### config.mk
export PLATFORM = ihp-sg13g2
export DESIGN_NAME = player_hop_ctrl_flat
export DESIGN_NICKNAME = d
export VERILOG_FILES = /design/src/rtl/player_hop_ctrl_if.sv /design/src/rtl/player_hop_ctrl.sv /design/src/flat_wrapper.sv
export SDC_FILE = /design/constraint.sdc
export NUM_CORES = 1
export LEC_CHECK = 0
export ABC_AREA = 1
export ABC_CLOCK_PERIOD_IN_PS = 1500
export BUFFER_PORTS_ARGS = -buffer_cell sg13g2_buf_2
export CAP_MARGIN = 25
export CORE_MARGIN = 22
export CORE_UTILIZATION = 46
export CTS_CLUSTER_DIAMETER = 150
export DETAILED_ROUTE_END_ITERATION = 8
export GPL_TIMING_DRIVEN = 0
export PLACE_DENSITY = 0.67
export SLEW_MARGIN = 30
export SYNTH_ARGS = -nofsm -noshare
export SYNTH_HDL_FRONTEND = slang
export SYNTH_SLANG_ARGS = --single-unit
### constraint.sdc
create_clock -name clk -period 1.5 [get_ports clk]
set_input_delay 0.3 -clock clk [delete_from_list [all_inputs] [get_ports clk]]
set_output_delay 0.3 -clock clk [all_outputs]
set_load 0.03 [all_outputs]
### src/rtl/player_hop_ctrl_if.sv
// VGA-side bundle for the player controller: timing inputs from the VGA block
// and the per-pixel sprite flag returned to the RGB stage.
interface player_hop_ctrl_if;
  logic [9:0] haddr;
  logic [9:0] vaddr;
  logic       display_on;
  logic       vsync;
  logic       player_pix;

  modport master (
    output haddr,
    output vaddr,
    output display_on,
    output vsync,
    input  player_pix
  );

  modport slave (
    input  haddr,
    input  vaddr,
    input  display_on,
    input  vsync,
    output player_pix
  );
endinterface

### src/rtl/player_hop_ctrl.sv
// Chicken controller: debounced hop button, frame-paced hop FSM, lane/score tracking
// and sprite pixel flag. Optional macro PLAYER_BLINK_EN blinks the sprite while DEAD.
module player_hop_ctrl #(
  parameter int DEBOUNCE_CYCLES = 250000,
  parameter int HOP_FRAMES      = 8,
  parameter int LANE_HEIGHT     = 32,
  parameter int NUM_LANES       = 15,
  parameter int START_LANE      = 14,
  parameter int PLAYER_X        = 304,
  parameter int SPRITE_W        = 32
) (
  input  logic               clk,
  input  logic               sys_rst,
  input  logic               move_i,
  input  logic               hit_i,
  player_hop_ctrl_if.slave   vga,
  output logic [3:0]         player_lane_o,
  output logic [7:0]         score_o,
  output logic               hopping_o,
  output logic               dead_o
);

  localparam int DBW     = ($clog2(DEBOUNCE_CYCLES) > 1) ? $clog2(DEBOUNCE_CYCLES) : 2;
  localparam int HCW     = ($clog2(HOP_FRAMES) > 0) ? $clog2(HOP_FRAMES) : 1;
  localparam int START_C = (START_LANE < NUM_LANES) ? START_LANE : NUM_LANES - 1;

  localparam logic [DBW-1:0] DB_LAST    = DBW'(DEBOUNCE_CYCLES - 1);
  localparam logic [HCW-1:0] HOP_LAST   = HCW'(HOP_FRAMES - 1);
  localparam logic [3:0]     LANE_START = 4'(START_C);
  localparam logic [9:0]     LANE_H     = 10'(LANE_HEIGHT);
  localparam logic [9:0]     Y_STEP     = 10'(LANE_HEIGHT / HOP_FRAMES);
  localparam logic [10:0]    X_LO       = 11'(PLAYER_X);
  localparam logic [10:0]    X_HI       = 11'(PLAYER_X + SPRITE_W);

  localparam logic [1:0] ST_IDLE = 2'd0;
  localparam logic [1:0] ST_HOP  = 2'd1;
  localparam logic [1:0] ST_DEAD = 2'd2;

  logic           sync1_q, sync2_q;
  logic           db_lvl_q, db_lvl_d, db_prev_q;
  logic [DBW-1:0] db_cnt_q, db_cnt_d;
  logic           vsync_q;
  logic           press_s, tick_s;
  logic [1:0]     state_q, state_d;
  logic [HCW-1:0] hop_cnt_q, hop_cnt_d;
  logic [3:0]     lane_q, lane_d;
  logic [7:0]     score_q, score_d;
  logic           hopping_q, dead_q, pix_q;
  logic           pix_s, x_hit_s, y_hit_s;
  logic [9:0]     y_off_s, player_y_s;
  logic [10:0]    y_end_s;

  assign press_s = db_lvl_q & ~db_prev_q;
  assign tick_s  = vsync_q & ~vga.vsync;

  // The counter only runs while the synced sample disagrees with the debounced level.
  always_comb begin
    db_cnt_d = db_cnt_q;
    db_lvl_d = db_lvl_q;
    if (sync2_q == db_lvl_q) begin
      db_cnt_d = DBW'(0);
    end else if (db_cnt_q == DB_LAST) begin
      db_lvl_d = sync2_q;
      db_cnt_d = DBW'(0);
    end else begin
      db_cnt_d = db_cnt_q + DBW'(1);
    end
  end

  always_ff @(posedge clk or negedge sys_rst) begin
    if (!sys_rst) begin
      sync1_q   <= 1'b0;
      sync2_q   <= 1'b0;
      db_lvl_q  <= 1'b0;
      db_prev_q <= 1'b0;
      db_cnt_q  <= DBW'(0);
      vsync_q   <= 1'b0;
    end else begin
      sync1_q   <= move_i;
      sync2_q   <= sync1_q;
      db_lvl_q  <= db_lvl_d;
      db_prev_q <= db_lvl_q;
      db_cnt_q  <= db_cnt_d;
      vsync_q   <= vga.vsync;
    end
  end

  // hit outranks tick, tick outranks press; presses while hopping are simply lost.
  always_comb begin
    state_d   = state_q;
    hop_cnt_d = hop_cnt_q;
    lane_d    = lane_q;
    score_d   = score_q;
    case (state_q)
      ST_IDLE: begin
        if (hit_i) begin
          state_d = ST_DEAD;
        end else if (press_s) begin
          state_d   = ST_HOP;
          hop_cnt_d = HCW'(0);
        end else begin
          state_d = ST_IDLE;
        end
      end
      ST_HOP: begin
        if (hit_i) begin
          state_d = ST_DEAD;
        end else if (tick_s) begin
          if (hop_cnt_q == HOP_LAST) begin
            state_d   = ST_IDLE;
            hop_cnt_d = HCW'(0);
            if (lane_q == 4'd0) begin
              lane_d  = LANE_START;
              score_d = (score_q == 8'hFF) ? 8'hFF : score_q + 8'd1;
            end else begin
              lane_d = lane_q - 4'd1;
            end
          end else begin
            hop_cnt_d = hop_cnt_q + HCW'(1);
          end
        end else begin
          state_d = ST_HOP;
        end
      end
      ST_DEAD: begin
        if (press_s) begin
          state_d   = ST_IDLE;
          lane_d    = LANE_START;
          score_d   = 8'd0;
          hop_cnt_d = HCW'(0);
        end else begin
          state_d = ST_DEAD;
        end
      end
      default: begin
        state_d   = ST_IDLE;
        hop_cnt_d = HCW'(0);
      end
    endcase
  end

  always_ff @(posedge clk or negedge sys_rst) begin
    if (!sys_rst) begin
      state_q   <= ST_IDLE;
      hop_cnt_q <= HCW'(0);
      lane_q    <= LANE_START;
      score_q   <= 8'd0;
      hopping_q <= 1'b0;
      dead_q    <= 1'b0;
    end else begin
      state_q   <= state_d;
      hop_cnt_q <= hop_cnt_d;
      lane_q    <= lane_d;
      score_q   <= score_d;
      hopping_q <= (state_d == ST_HOP);
      dead_q    <= (state_d == ST_DEAD);
    end
  end

`ifdef PLAYER_BLINK_EN
  logic [7:0] frame_cnt_q;

  always_ff @(posedge clk or negedge sys_rst) begin
    if (!sys_rst) begin
      frame_cnt_q <= 8'd0;
    end else if (tick_s) begin
      frame_cnt_q <= frame_cnt_q + 8'd1;
    end else begin
      frame_cnt_q <= frame_cnt_q;
    end
  end
`endif

  // Sprite rises by Y_STEP per hop frame; 10-bit wrap above row 0 is intentional.
  always_comb begin
    if (state_q == ST_HOP) begin
      y_off_s = 10'(hop_cnt_q) * Y_STEP;
    end else begin
      y_off_s = 10'd0;
    end
    player_y_s = (10'(lane_q) * LANE_H) - y_off_s;
    y_end_s    = {1'b0, player_y_s} + {1'b0, LANE_H};
    x_hit_s    = ({1'b0, vga.haddr} >= X_LO) && ({1'b0, vga.haddr} < X_HI);
    y_hit_s    = (vga.vaddr >= player_y_s) && ({1'b0, vga.vaddr} < y_end_s);
    pix_s      = vga.display_on & x_hit_s & y_hit_s;
`ifdef PLAYER_BLINK_EN
    if (state_q == ST_DEAD) begin
      pix_s = pix_s & frame_cnt_q[3];
    end else begin
      pix_s = pix_s;
    end
`endif
  end

  always_ff @(posedge clk or negedge sys_rst) begin
    if (!sys_rst) begin
      pix_q <= 1'b0;
    end else begin
      pix_q <= pix_s;
    end
  end

  assign vga.player_pix = pix_q;
  assign player_lane_o  = lane_q;
  assign score_o        = score_q;
  assign hopping_o      = hopping_q;
  assign dead_o         = dead_q;

endmodule

### src/flat_wrapper.sv
// flat-port wrapper written by rule: the top's interface ports become plain ports
module player_hop_ctrl_flat 
#(
  parameter int DEBOUNCE_CYCLES = 250000,
  parameter int HOP_FRAMES      = 8,
  parameter int LANE_HEIGHT     = 32,
  parameter int NUM_LANES       = 15,
  parameter int START_LANE      = 14,
  parameter int PLAYER_X        = 304,
  parameter int SPRITE_W        = 32
)
  (clk, sys_rst, move_i, hit_i, player_lane_o, score_o, hopping_o, dead_o, vga_haddr, vga_vaddr, vga_display_on, vga_vsync, vga_player_pix);
  player_hop_ctrl_if vga_i ();
  input  logic clk;
  input  logic sys_rst;
  input  logic move_i;
  input  logic hit_i;
  output logic [3:0] player_lane_o;
  output logic [7:0] score_o;
  output logic hopping_o;
  output logic dead_o;
  input wire logic [$bits(vga_i.haddr)-1:0] vga_haddr;
  input wire logic [$bits(vga_i.vaddr)-1:0] vga_vaddr;
  input wire logic [$bits(vga_i.display_on)-1:0] vga_display_on;
  input wire logic [$bits(vga_i.vsync)-1:0] vga_vsync;
  output wire logic [$bits(vga_i.player_pix)-1:0] vga_player_pix;
  assign vga_i.haddr = vga_haddr;
  assign vga_i.vaddr = vga_vaddr;
  assign vga_i.display_on = vga_display_on;
  assign vga_i.vsync = vga_vsync;
  assign vga_player_pix = vga_i.player_pix;
  player_hop_ctrl #(.DEBOUNCE_CYCLES(DEBOUNCE_CYCLES), .HOP_FRAMES(HOP_FRAMES), .LANE_HEIGHT(LANE_HEIGHT), .NUM_LANES(NUM_LANES), .START_LANE(START_LANE), .PLAYER_X(PLAYER_X), .SPRITE_W(SPRITE_W)) u_core (.clk(clk), .sys_rst(sys_rst), .move_i(move_i), .hit_i(hit_i), .vga(vga_i), .player_lane_o(player_lane_o), .score_o(score_o), .hopping_o(hopping_o), .dead_o(dead_o));
endmodule
**Word level (Yosys, flattened, before mapping)**

Cells that the tools add are included.

- Bits in registers: 43
- Input port bits: 26
- Output and inout bits: 15
- Logic and storage cells: 82

- Add/subtract/negate cells: 6
- Order comparisons: 4
- Equality and inequality tests: 14
- Multiplexer cells: 29
- Bitwise gates (word level): 7
- Reductions and logical operators: 9

Operators with widths:

| operator | count |
|---|---|
| 8-bit two-way mux | 6 |
| 18-bit two-way mux | 2 |
| 4-bit two-way mux | 5 |
| 18-bit by 1-bit adder with 18-bit output, second input constant | 1 |
| 18-bit == test, second input constant | 1 |
| 8-bit one-hot mux with 2 select lines | 1 |
| 3-bit two-way mux | 5 |
| 10-bit by 6-bit adder with 11-bit output, second input constant | 1 |
| 10-bit by 11-bit < comparator with 1-bit output | 1 |
| 10-bit >= comparator | 1 |
| 10-bit by 9-bit >= comparator with 1-bit output, second input constant | 1 |
| 10-bit by 9-bit < comparator with 1-bit output, second input constant | 1 |
| 2-bit two-way mux | 5 |
| 9-bit by 5-bit subtractor with 10-bit output | 1 |
| 3-bit one-hot mux with 3 select lines | 1 |
| 8-bit by 1-bit adder with 8-bit output, second input constant | 1 |
| 8-bit == test, second input constant | 1 |
| 2-bit by 1-bit inequality test with 1-bit output, second input constant | 4 |
| 4-bit one-hot mux with 2 select lines | 1 |
| 2-bit one-hot mux with 3 select lines | 1 |
| 6-bit AND reduction | 1 |
| 5-bit two-way mux | 1 |
| 5-bit AND reduction | 1 |
| 1-bit AND | 4 |
| other kinds (15) | 21 |

**Longest topological paths before layout**

Gate-level depths: netlist of the first run.

- Depth after elaboration: 7
- Depth in mapped cells: 15
- Depth with buffers taken out: 15

**Worst setup path before layout of the first run**

Ideal clock, no wire load.

- Path type: register to register
- Start point: register u_core.dead_o (netlist name)
- End point: register u_core.score_q[4] (netlist: u_core.score_o[4])
- Library setup time: 118 ps
- Data arrival time: 1317 ps
- Required time: 1382 ps
- Path slack: 65 ps
- Cell stages (with the launch flop): 14
- Buffers on the path: 0
- Period minus slack after synthesis: 1435 ps
- Cells stage by stage: dfrbpq_1 > inv_2 > nor2_1 > inv_1 > nor2_1 > a21oi_1 > nor2_1 > inv_1 > nor2_2 > inv_1 > nor2_1 > inv_1 > a21oi_1 > a21o_1

RTL lines:

| element | RTL line | RTL |
|---|---|---|
| end signal: assignment | player_hop_ctrl.sv:154 | `score_q <= score_d;` |
| end: declaration | player_hop_ctrl.sv:47 | `logic [7:0] score_q, score_d;` |

**Worst setup path in the final report of the first run**

- Start point: register u_core.db_cnt_q[2]
- End point: register u_core.db_cnt_q[15]

- Cells in the longest elaborated chain, start to end: 3
- Elaborated cells between the ends (all ways): 4
- Classes of those cells: add/sub (1); eq/ne (1); mux (2)

Ends and longest elaborated chain:

| element | RTL line | RTL |
|---|---|---|
| start: declaration | player_hop_ctrl.sv:41 | `logic [DBW-1:0] db_cnt_q, db_cnt_d;` |
| start signal: assignment | player_hop_ctrl.sv:83 | `db_cnt_q <= db_cnt_d;` |
| 18-bit by 1-bit adder with 18-bit output or 18-bit == test (tied branches) | player_hop_ctrl.sv:66, player_hop_ctrl.sv:62 |  |
| 18-bit two-way mux (*) | player_hop_ctrl.sv:62 | `end else if (db_cnt_q == DB_LAST) begin` |
| 18-bit two-way mux (*) | player_hop_ctrl.sv:60 | `if (sync2_q == db_lvl_q) begin` |
| net u_core.db_cnt_d[15] | player_hop_ctrl.sv:41 |  |

Mark *: on every way through the listed nets, which the timed path passes. The rest lies on a longest branch.
A chain may end at the register's enable or synchronous reset.

==> impl_metrics.tcl, run 1 <==
set metrics [dict create \
    status "complete, no violations" \
    cp-end-kind "flip-flop" \
    syn_to_final_growth_pct 18.8 \
    io_pins 41 \
    timing.rr.start "u_core.db_cnt_q[2]$_DFF_PN0_" \
    overflow 0 \
    fin_setup_tns_ns 0 \
    rrSetupSlack_ns 0.09 \
    synthCells 288 \
    min_period_over_period 0.939 \
    mostFrequentLayoutCells "56 x inv_1, 39 x nor2_1, 38 x dfrbpq_1" \
    p_switching_mw 0.311 \
    cts_made_buffers 9 \
    ctsHoldBuffers 0 \
    start_util 0.477 \
    cp.arrival_ns 1.50 \
    vias 1995 \
    max_slew_margin 0.864 \
    synth_top_area_share 0.496 \
    synth_compound_area_frac 0.106 \
    critical_path_required_ns 1.59 \
    yosys.area.top_type "dfrbpq_1" \
    cts_tree "built" \
    holdWs_ns 0.155 \
    p_leak_nw 246 \
    tightest_slew_ns 0.341 \
    swShare 0.152 \
    crit-reg2reg-capture "u_core.db_cnt_q[15]$_DFF_PN0_" \
    grt_pass1_wl_mm 11.3 \
    routedWlPerCell_um 19.7 \
    cp_max_fo 3 \
    grtUsageTotal 0.0518 \
    syn_area_per_cell_sq_um 14.1 \
    grt_pass1_vias 1982 \
    clk_path_buf_depth 2 \
    die_w_um 138 \
    finalHoldViolCount 0 \
    n_tap_cell 0 \
    postRouteAntennaNets 0 \
    p_int_mw 1.73 \
    dp.cells 330 \
    routabilityCongestion 0.497 \
    drc_errors 0 \
    synth_comb_area_leader "simple AND/OR/NAND/NOR gates" \
    power.density_nw_per_um2 424 \
    synth_area_leaders "dfrbpq_1 50%, nor2_1 8.4%, inv_1 7.0%" \
    fmax_mhz 710 \
    antenna_found_initial 0 \
    htree_levels 3 \
    yosys.area_share.xor_xnor 0.0215 \
    num_antenna_cells 0 \
    reg2reg_depth 11 \
    maxCapViolCount 0 \
    syn_nets 314 \
    critPathCapture "u_core.db_cnt_q[15]$_DFF_PN0_" \
    cp-start-kind "flip-flop" \
    vias_per_cell 5.47 \
    clk_latency_ns 0.23 \
    final_common_cell "inv_1" \
    power_frac_comb 0.040 \
    ys_ff_latch 41 \
    finClkSkew_ns 0.00368 \
    fanout_violations 0 \
    cts.sinks 41 \
    cts_root_buf "buf_4" \
    rsz0062_at_grt "true" \
    fin_nets 386 \
    dpl_worst_slack_ns -0.176 \
    layoutNonFillerInstCount 365 \
    finalPower_mw 2.04 \
    nFillCells 501 \
    p_clk_frac 0.239 \
    drive_gt1_frac 0.216 \
    drt-initial-drc-count 98 \
    routed_wl_mm 7.18 \
    dieArea_sq_um 19000 \
    hold_path.class "input port to flip-flop" \
    core_area_sq_um 8490 \
    yosysSeqAreaShare 0.496 \
    syn_area_sq_um 4050 \
    ir_drop_uv 4860 \
    post_synth_and_or_nand_nor_area_fraction 0.290 \
    io_buffers 34 \
    min_period_ns 1.41 \
    crit_start "u_core.db_cnt_q[2]$_DFF_PN0_" \
    hpwl_mm 5.36 \
    yosys_warnings 1 \
    core.rowCount 24 \
    ys_types 28 \
    cts.clk_slew.worst_paths_ns 0.05 \
    die_h_um 138 \
    setup_viol 0 \
    worstSetupPathType "flip-flop to flip-flop" \
    slew_viol_final 0 \
    grt_max_degree 9 \
    synthMuxAreaShare 0.00895 \
    first_pass_iters 4 \
    setup_ws_ns 0.0917 \
    power_frac_seq 0.720 \
]
-- final cells by class --
| cell class | instances | area [sq um] | area share |
|---|---|---|---|
| Buffer | 1 | 7.26 | 0.00151 |
| Clock inverter | 7 | 38.1 | 0.00791 |
| Inverter | 54 | 314 | 0.0652 |
| Multi-Input combinational cell | 192 | 1810 | 0.375 |
| Sequential cell | 41 | 2010 | 0.418 |
| Timing Repair Buffer | 61 | 504 | 0.105 |
| Clock buffer | 9 | 131 | 0.0271 |
-- worst max-delay path, cell delays in order, from the launching register on --
cell,delay (ns)
dfrbpq_2,0.22
inv_8,0.03
nor3_2,0.10
nand4_1,0.15
nor3_2,0.11
nand4_1,0.19
buf_1,0.12
nor2_2,0.08
nand2_2,0.08
nor2b_2,0.08
nor2_1,0.04
nor3_1,0.07
-- per-layer routing --
layer	up-vias	wire length [um]	global-route usage
Metal5	-	4	0
Metal4	2	143	0
Metal3	20	3010	0.0802
Metal2	858	4020	0.134
Metal1	1115	-	-
-- synthesized netlist by cell type --
master / number
a21o_1: 2
a21oi_1: 19
a221oi_1: 2
a22oi_1: 7
and3_1: 1
buf_1: 1
dfrbpq_1: 41
inv_1: 52
inv_2: 1
inv_8: 1
mux2_1: 2
nand2_1: 36
nand2_2: 2
nand2b_1: 5
nand2b_2: 1
nand3_1: 7
nand4_1: 5
nor2_1: 47
nor2_2: 2
nor2b_1: 7
nor2b_2: 1
nor3_1: 19
nor3_2: 3
nor4_1: 3
o21ai_1: 14
or2_1: 1
xnor2_1: 4
xor2_1: 2
-- through the flow --
stage	utilization	area (sq um)
CTS	0.548	4650
global placement	0.514	4360
detailed placement	0.521	4420
floorplan	-	4050
global route	0.567	4820
finish	0.567	4820
-- sequential cells by signal (all words and copies together), names as in the netlist, 3 cells and up --
| signal | cells |
|---|---|
| u_core.score_o | 8 |
| u_core.hop_cnt_q | 3 |
| u_core.player_lane_o | 4 |
| u_core.db_cnt_q | 18 |
-- cells by family after synthesis --
kind of cell,count (synthesis)
mux,2
buf+inv,55
simple gates,140
flops,41
xor+xnor,6
compound gates,44
-- power by group through the flow --
stage	registers [mW]	clock network (mW)	logic, mW
finish	1.47	0.488	0.0824
global route	1.47	0.543	0.0934
CTS	1.47	0.502	0.0813
detailed placement	1.49	0	0.0799
global placement	1.49	0	0.0720
floorplan	1.49	0	0.0289
-- repair_timing --
action                     CTS  global route
resized for setup            7            18
setup buffers                6            13
setup endpoints to repair   15            14
pin swaps                    5            11
-- how the worst min path moves through the flow --
stage,startpoint,end,cells past startpoint
floorplan,u_core.sync1_q$_DFF_PN0_,u_core.sync2_q$_DFF_PN0_,0
global placement,u_core.sync1_q$_DFF_PN0_,u_core.sync2_q$_DFF_PN0_,0
detailed placement,u_core.sync1_q$_DFF_PN0_,u_core.sync2_q$_DFF_PN0_,0
CTS,move_i,u_core.sync1_q$_DFF_PN0_,1
global route,move_i,u_core.sync1_q$_DFF_PN0_,1
finish,move_i,u_core.sync1_q$_DFF_PN0_,1
(Power assumes the default switching activity.)
==> run 2, diff against run 1 <==
CORE_MARGIN = default   (was 22)
RECOVER_POWER = 25   (was default)
==> impl_metrics.tcl, run 2 (synthesized netlist as in run 1, its figures left out) <==
set metrics [dict create \
    die_h_um 129 \
    fin_nets 389 \
    core_area_sq_um 8490 \
    reg2reg_depth 11 \
    mostFrequentLayoutCells "55 x inv_1, 38 x dfrbpq_1, 37 x nor2_1" \
    regMostFlops "u_core.db_cnt_q" \
    largest_reg_flops 18 \
    min_period_over_period 0.959 \
    min_period_ns 1.44 \
    overflow 0 \
    first_pass_iters 6 \
    routabilityCongestion 0.446 \
    drt-initial-drc-count 129 \
    vias_per_cell 5.52 \
    vias 2032 \
    finalHoldViolCount 0 \
    wl_metal3_mm 2.92 \
    maxCapViolCount 0 \
    wl_metal2_mm 3.98 \
    metal4_length_um 91 \
    holdWs_ns 0.163 \
    nFillCells 497 \
    hold_path.class "input port to flip-flop" \
    clk_path_buf_depth 2 \
    crit-reg2reg-capture "u_core.db_cnt_q[17]$_DFF_PN0_" \
    grt_max_degree 9 \
    cts_root_buf "buf_4" \
    antenna_found_initial 0 \
    cp-start-kind "flip-flop" \
    cpPeakStageDelay_ns 0.20 \
    crit_chain "nand2_2 -> nor3_2 -> nand4_1 -> buf_1 -> nor3_2 -> nand4_1 -> buf_2 -> nor3_2 -> nand3_1 -> nand2b_2 -> nor2b_2" \
    die_w_um 129 \
    slew_viol_final 0 \
    critPathSlowestCell "dfrbpq_2" \
    hp-start "move_i" \
    grt_pass1_wl_mm 11.3 \
    tightest_slew_ns 0.332 \
    postRouteAntennaNets 0 \
    fmax_mhz 695 \
    htree_levels 3 \
    cts.clk_slew.worst_paths_ns 0.04 \
    status "complete, no violations" \
    cp-end-kind "flip-flop" \
    n_tap_cell 0 \
    routed_wl_mm 6.99 \
    syn_to_final_growth_pct 19.2 \
    hold_path_end "u_core.sync1_q$_DFF_PN0_" \
    clk_latency_ns 0.22 \
    cp_max_fo 4 \
    p_leak_nw 246 \
    setup_viol 0 \
    setup_ws_ns 0.0608 \
    path_buf_inv 2 \
    dieArea_sq_um 16600 \
    critical_path_required_ns 1.61 \
    drc_errors 0 \
    rsz0062_at_grt "true" \
    cp.arrival_ns 1.54 \
    ctsHoldBuffers 0 \
    grtUsageTotal 0.0607 \
    grt_pass1_vias 2023 \
    io_pins 41 \
    fin_setup_tns_ns 0 \
    power.density_nw_per_um2 421 \
    max_slew_margin 0.868 \
    fanout_violations 0 \
    cts.sinks 41 \
    critPathTopFamily "simple AND/OR/NAND/NOR gates" \
    final_common_cell "inv_1" \
    dpl_worst_slack_ns -0.247 \
    drive_gt1_frac 0.220 \
    rrSetupSlack_ns 0.06 \
    routedWlPerCell_um 19.0 \
    core.rowCount 24 \
    hpwl_mm 5.18 \
    ir_drop_uv 5130 \
    cts_tree "built" \
    worstSetupPathType "flip-flop to flip-flop" \
    io_buffers 34 \
    start_util 0.477 \
    timing.rr.start "u_core.db_cnt_q[0]$_DFF_PN0_" \
    finClkSkew_ns 0.00320 \
    path_common_cell "nor3_2" \
    cts_made_buffers 9 \
    hold_depth 1 \
    num_antenna_cells 0 \
]
run 2: changes by cell type in the layout (fill, tap and decap cells not counted):
| cell | delta |
|---|---|
| nor2_1 | -2 |
| inv_2 | +1 |
| buf_1 | +2 |
| nand2_2 | +1 |
| nor2b_1 | +1 |
| inv_1 | -1 |
| nor2_2 | +2 |
| buf_2 | +1 |
| nor3_2 | -2 |
| nor2b_2 | -1 |
| nor3_1 | +2 |
| nand2_1 | -1 |
run 2: layer usage:
layer,global-route usage,share of wire
Metal5,0,0
Metal2,0.157,0.57
Metal3,0.0933,0.42
Metal4,0,0.013
run 2: metrics by stage:
step                      power (mW)  instances  cell area, sq um  utilization
after floorplan                 1.52        288              4050            -
after global placement          1.56        322              4360        0.514
after detailed placement        1.56        329              4410        0.520
after CTS                       2.05        358              4710        0.554
after global routing            2.10        368              4830        0.569
final                           2.04        368              4830        0.569
run 2: layout make-up:
cell class                 instances  area (sq um)  area share
sequential                        41          2010       0.417
inverter                          54           316      0.0653
clock buffer                       9           131      0.0270
multi-input combinational        192          1800       0.372
buffer                             1          7.26     0.00150
clock inverter                     7          38.1     0.00788
timing repair buffer              64           528       0.109
run 2: worst max path at each step:
| stage | slack (ns) | to | cells past startpoint | start |
|---|---|---|---|---|
| floorplan | 0.06 | u_core.score_o[4]$_DFFE_PN0P_ | 13 | u_core.dead_o$_DFF_PN0_ |
| global placement | -0.19 | u_core.score_o[1]$_DFFE_PN0P_ | 12 | u_core.db_lvl_q$_DFFE_PN0P_ |
| detailed placement | -0.25 | u_core.score_o[4]$_DFFE_PN0P_ | 12 | u_core.db_lvl_q$_DFFE_PN0P_ |
| CTS | 0.02 | u_core.db_cnt_q[8]$_DFF_PN0_ | 15 | u_core.db_cnt_q[0]$_DFF_PN0_ |
| global route | -0.07 | u_core.db_cnt_q[17]$_DFF_PN0_ | 11 | u_core.db_cnt_q[0]$_DFF_PN0_ |
| finish | 0.06 | u_core.db_cnt_q[17]$_DFF_PN0_ | 11 | u_core.db_cnt_q[0]$_DFF_PN0_ |
run 2: report_power, final:
group	switching [mW]	internal [mW]	total [mW]
registers	0.00604	1.46	1.47
logic	0.0504	0.0309	0.0814
clock network	0.251	0.234	0.486
run 2: repair_timing:
| item | in CTS | in global routing |
|---|---|---|
| gates resized for setup | 10 | 18 |
| setup buffers | 13 | 12 |
| cloned | 0 | 0 |
| pin swaps | 5 | 10 |
| setup endpoints to repair | 13 | 16 |
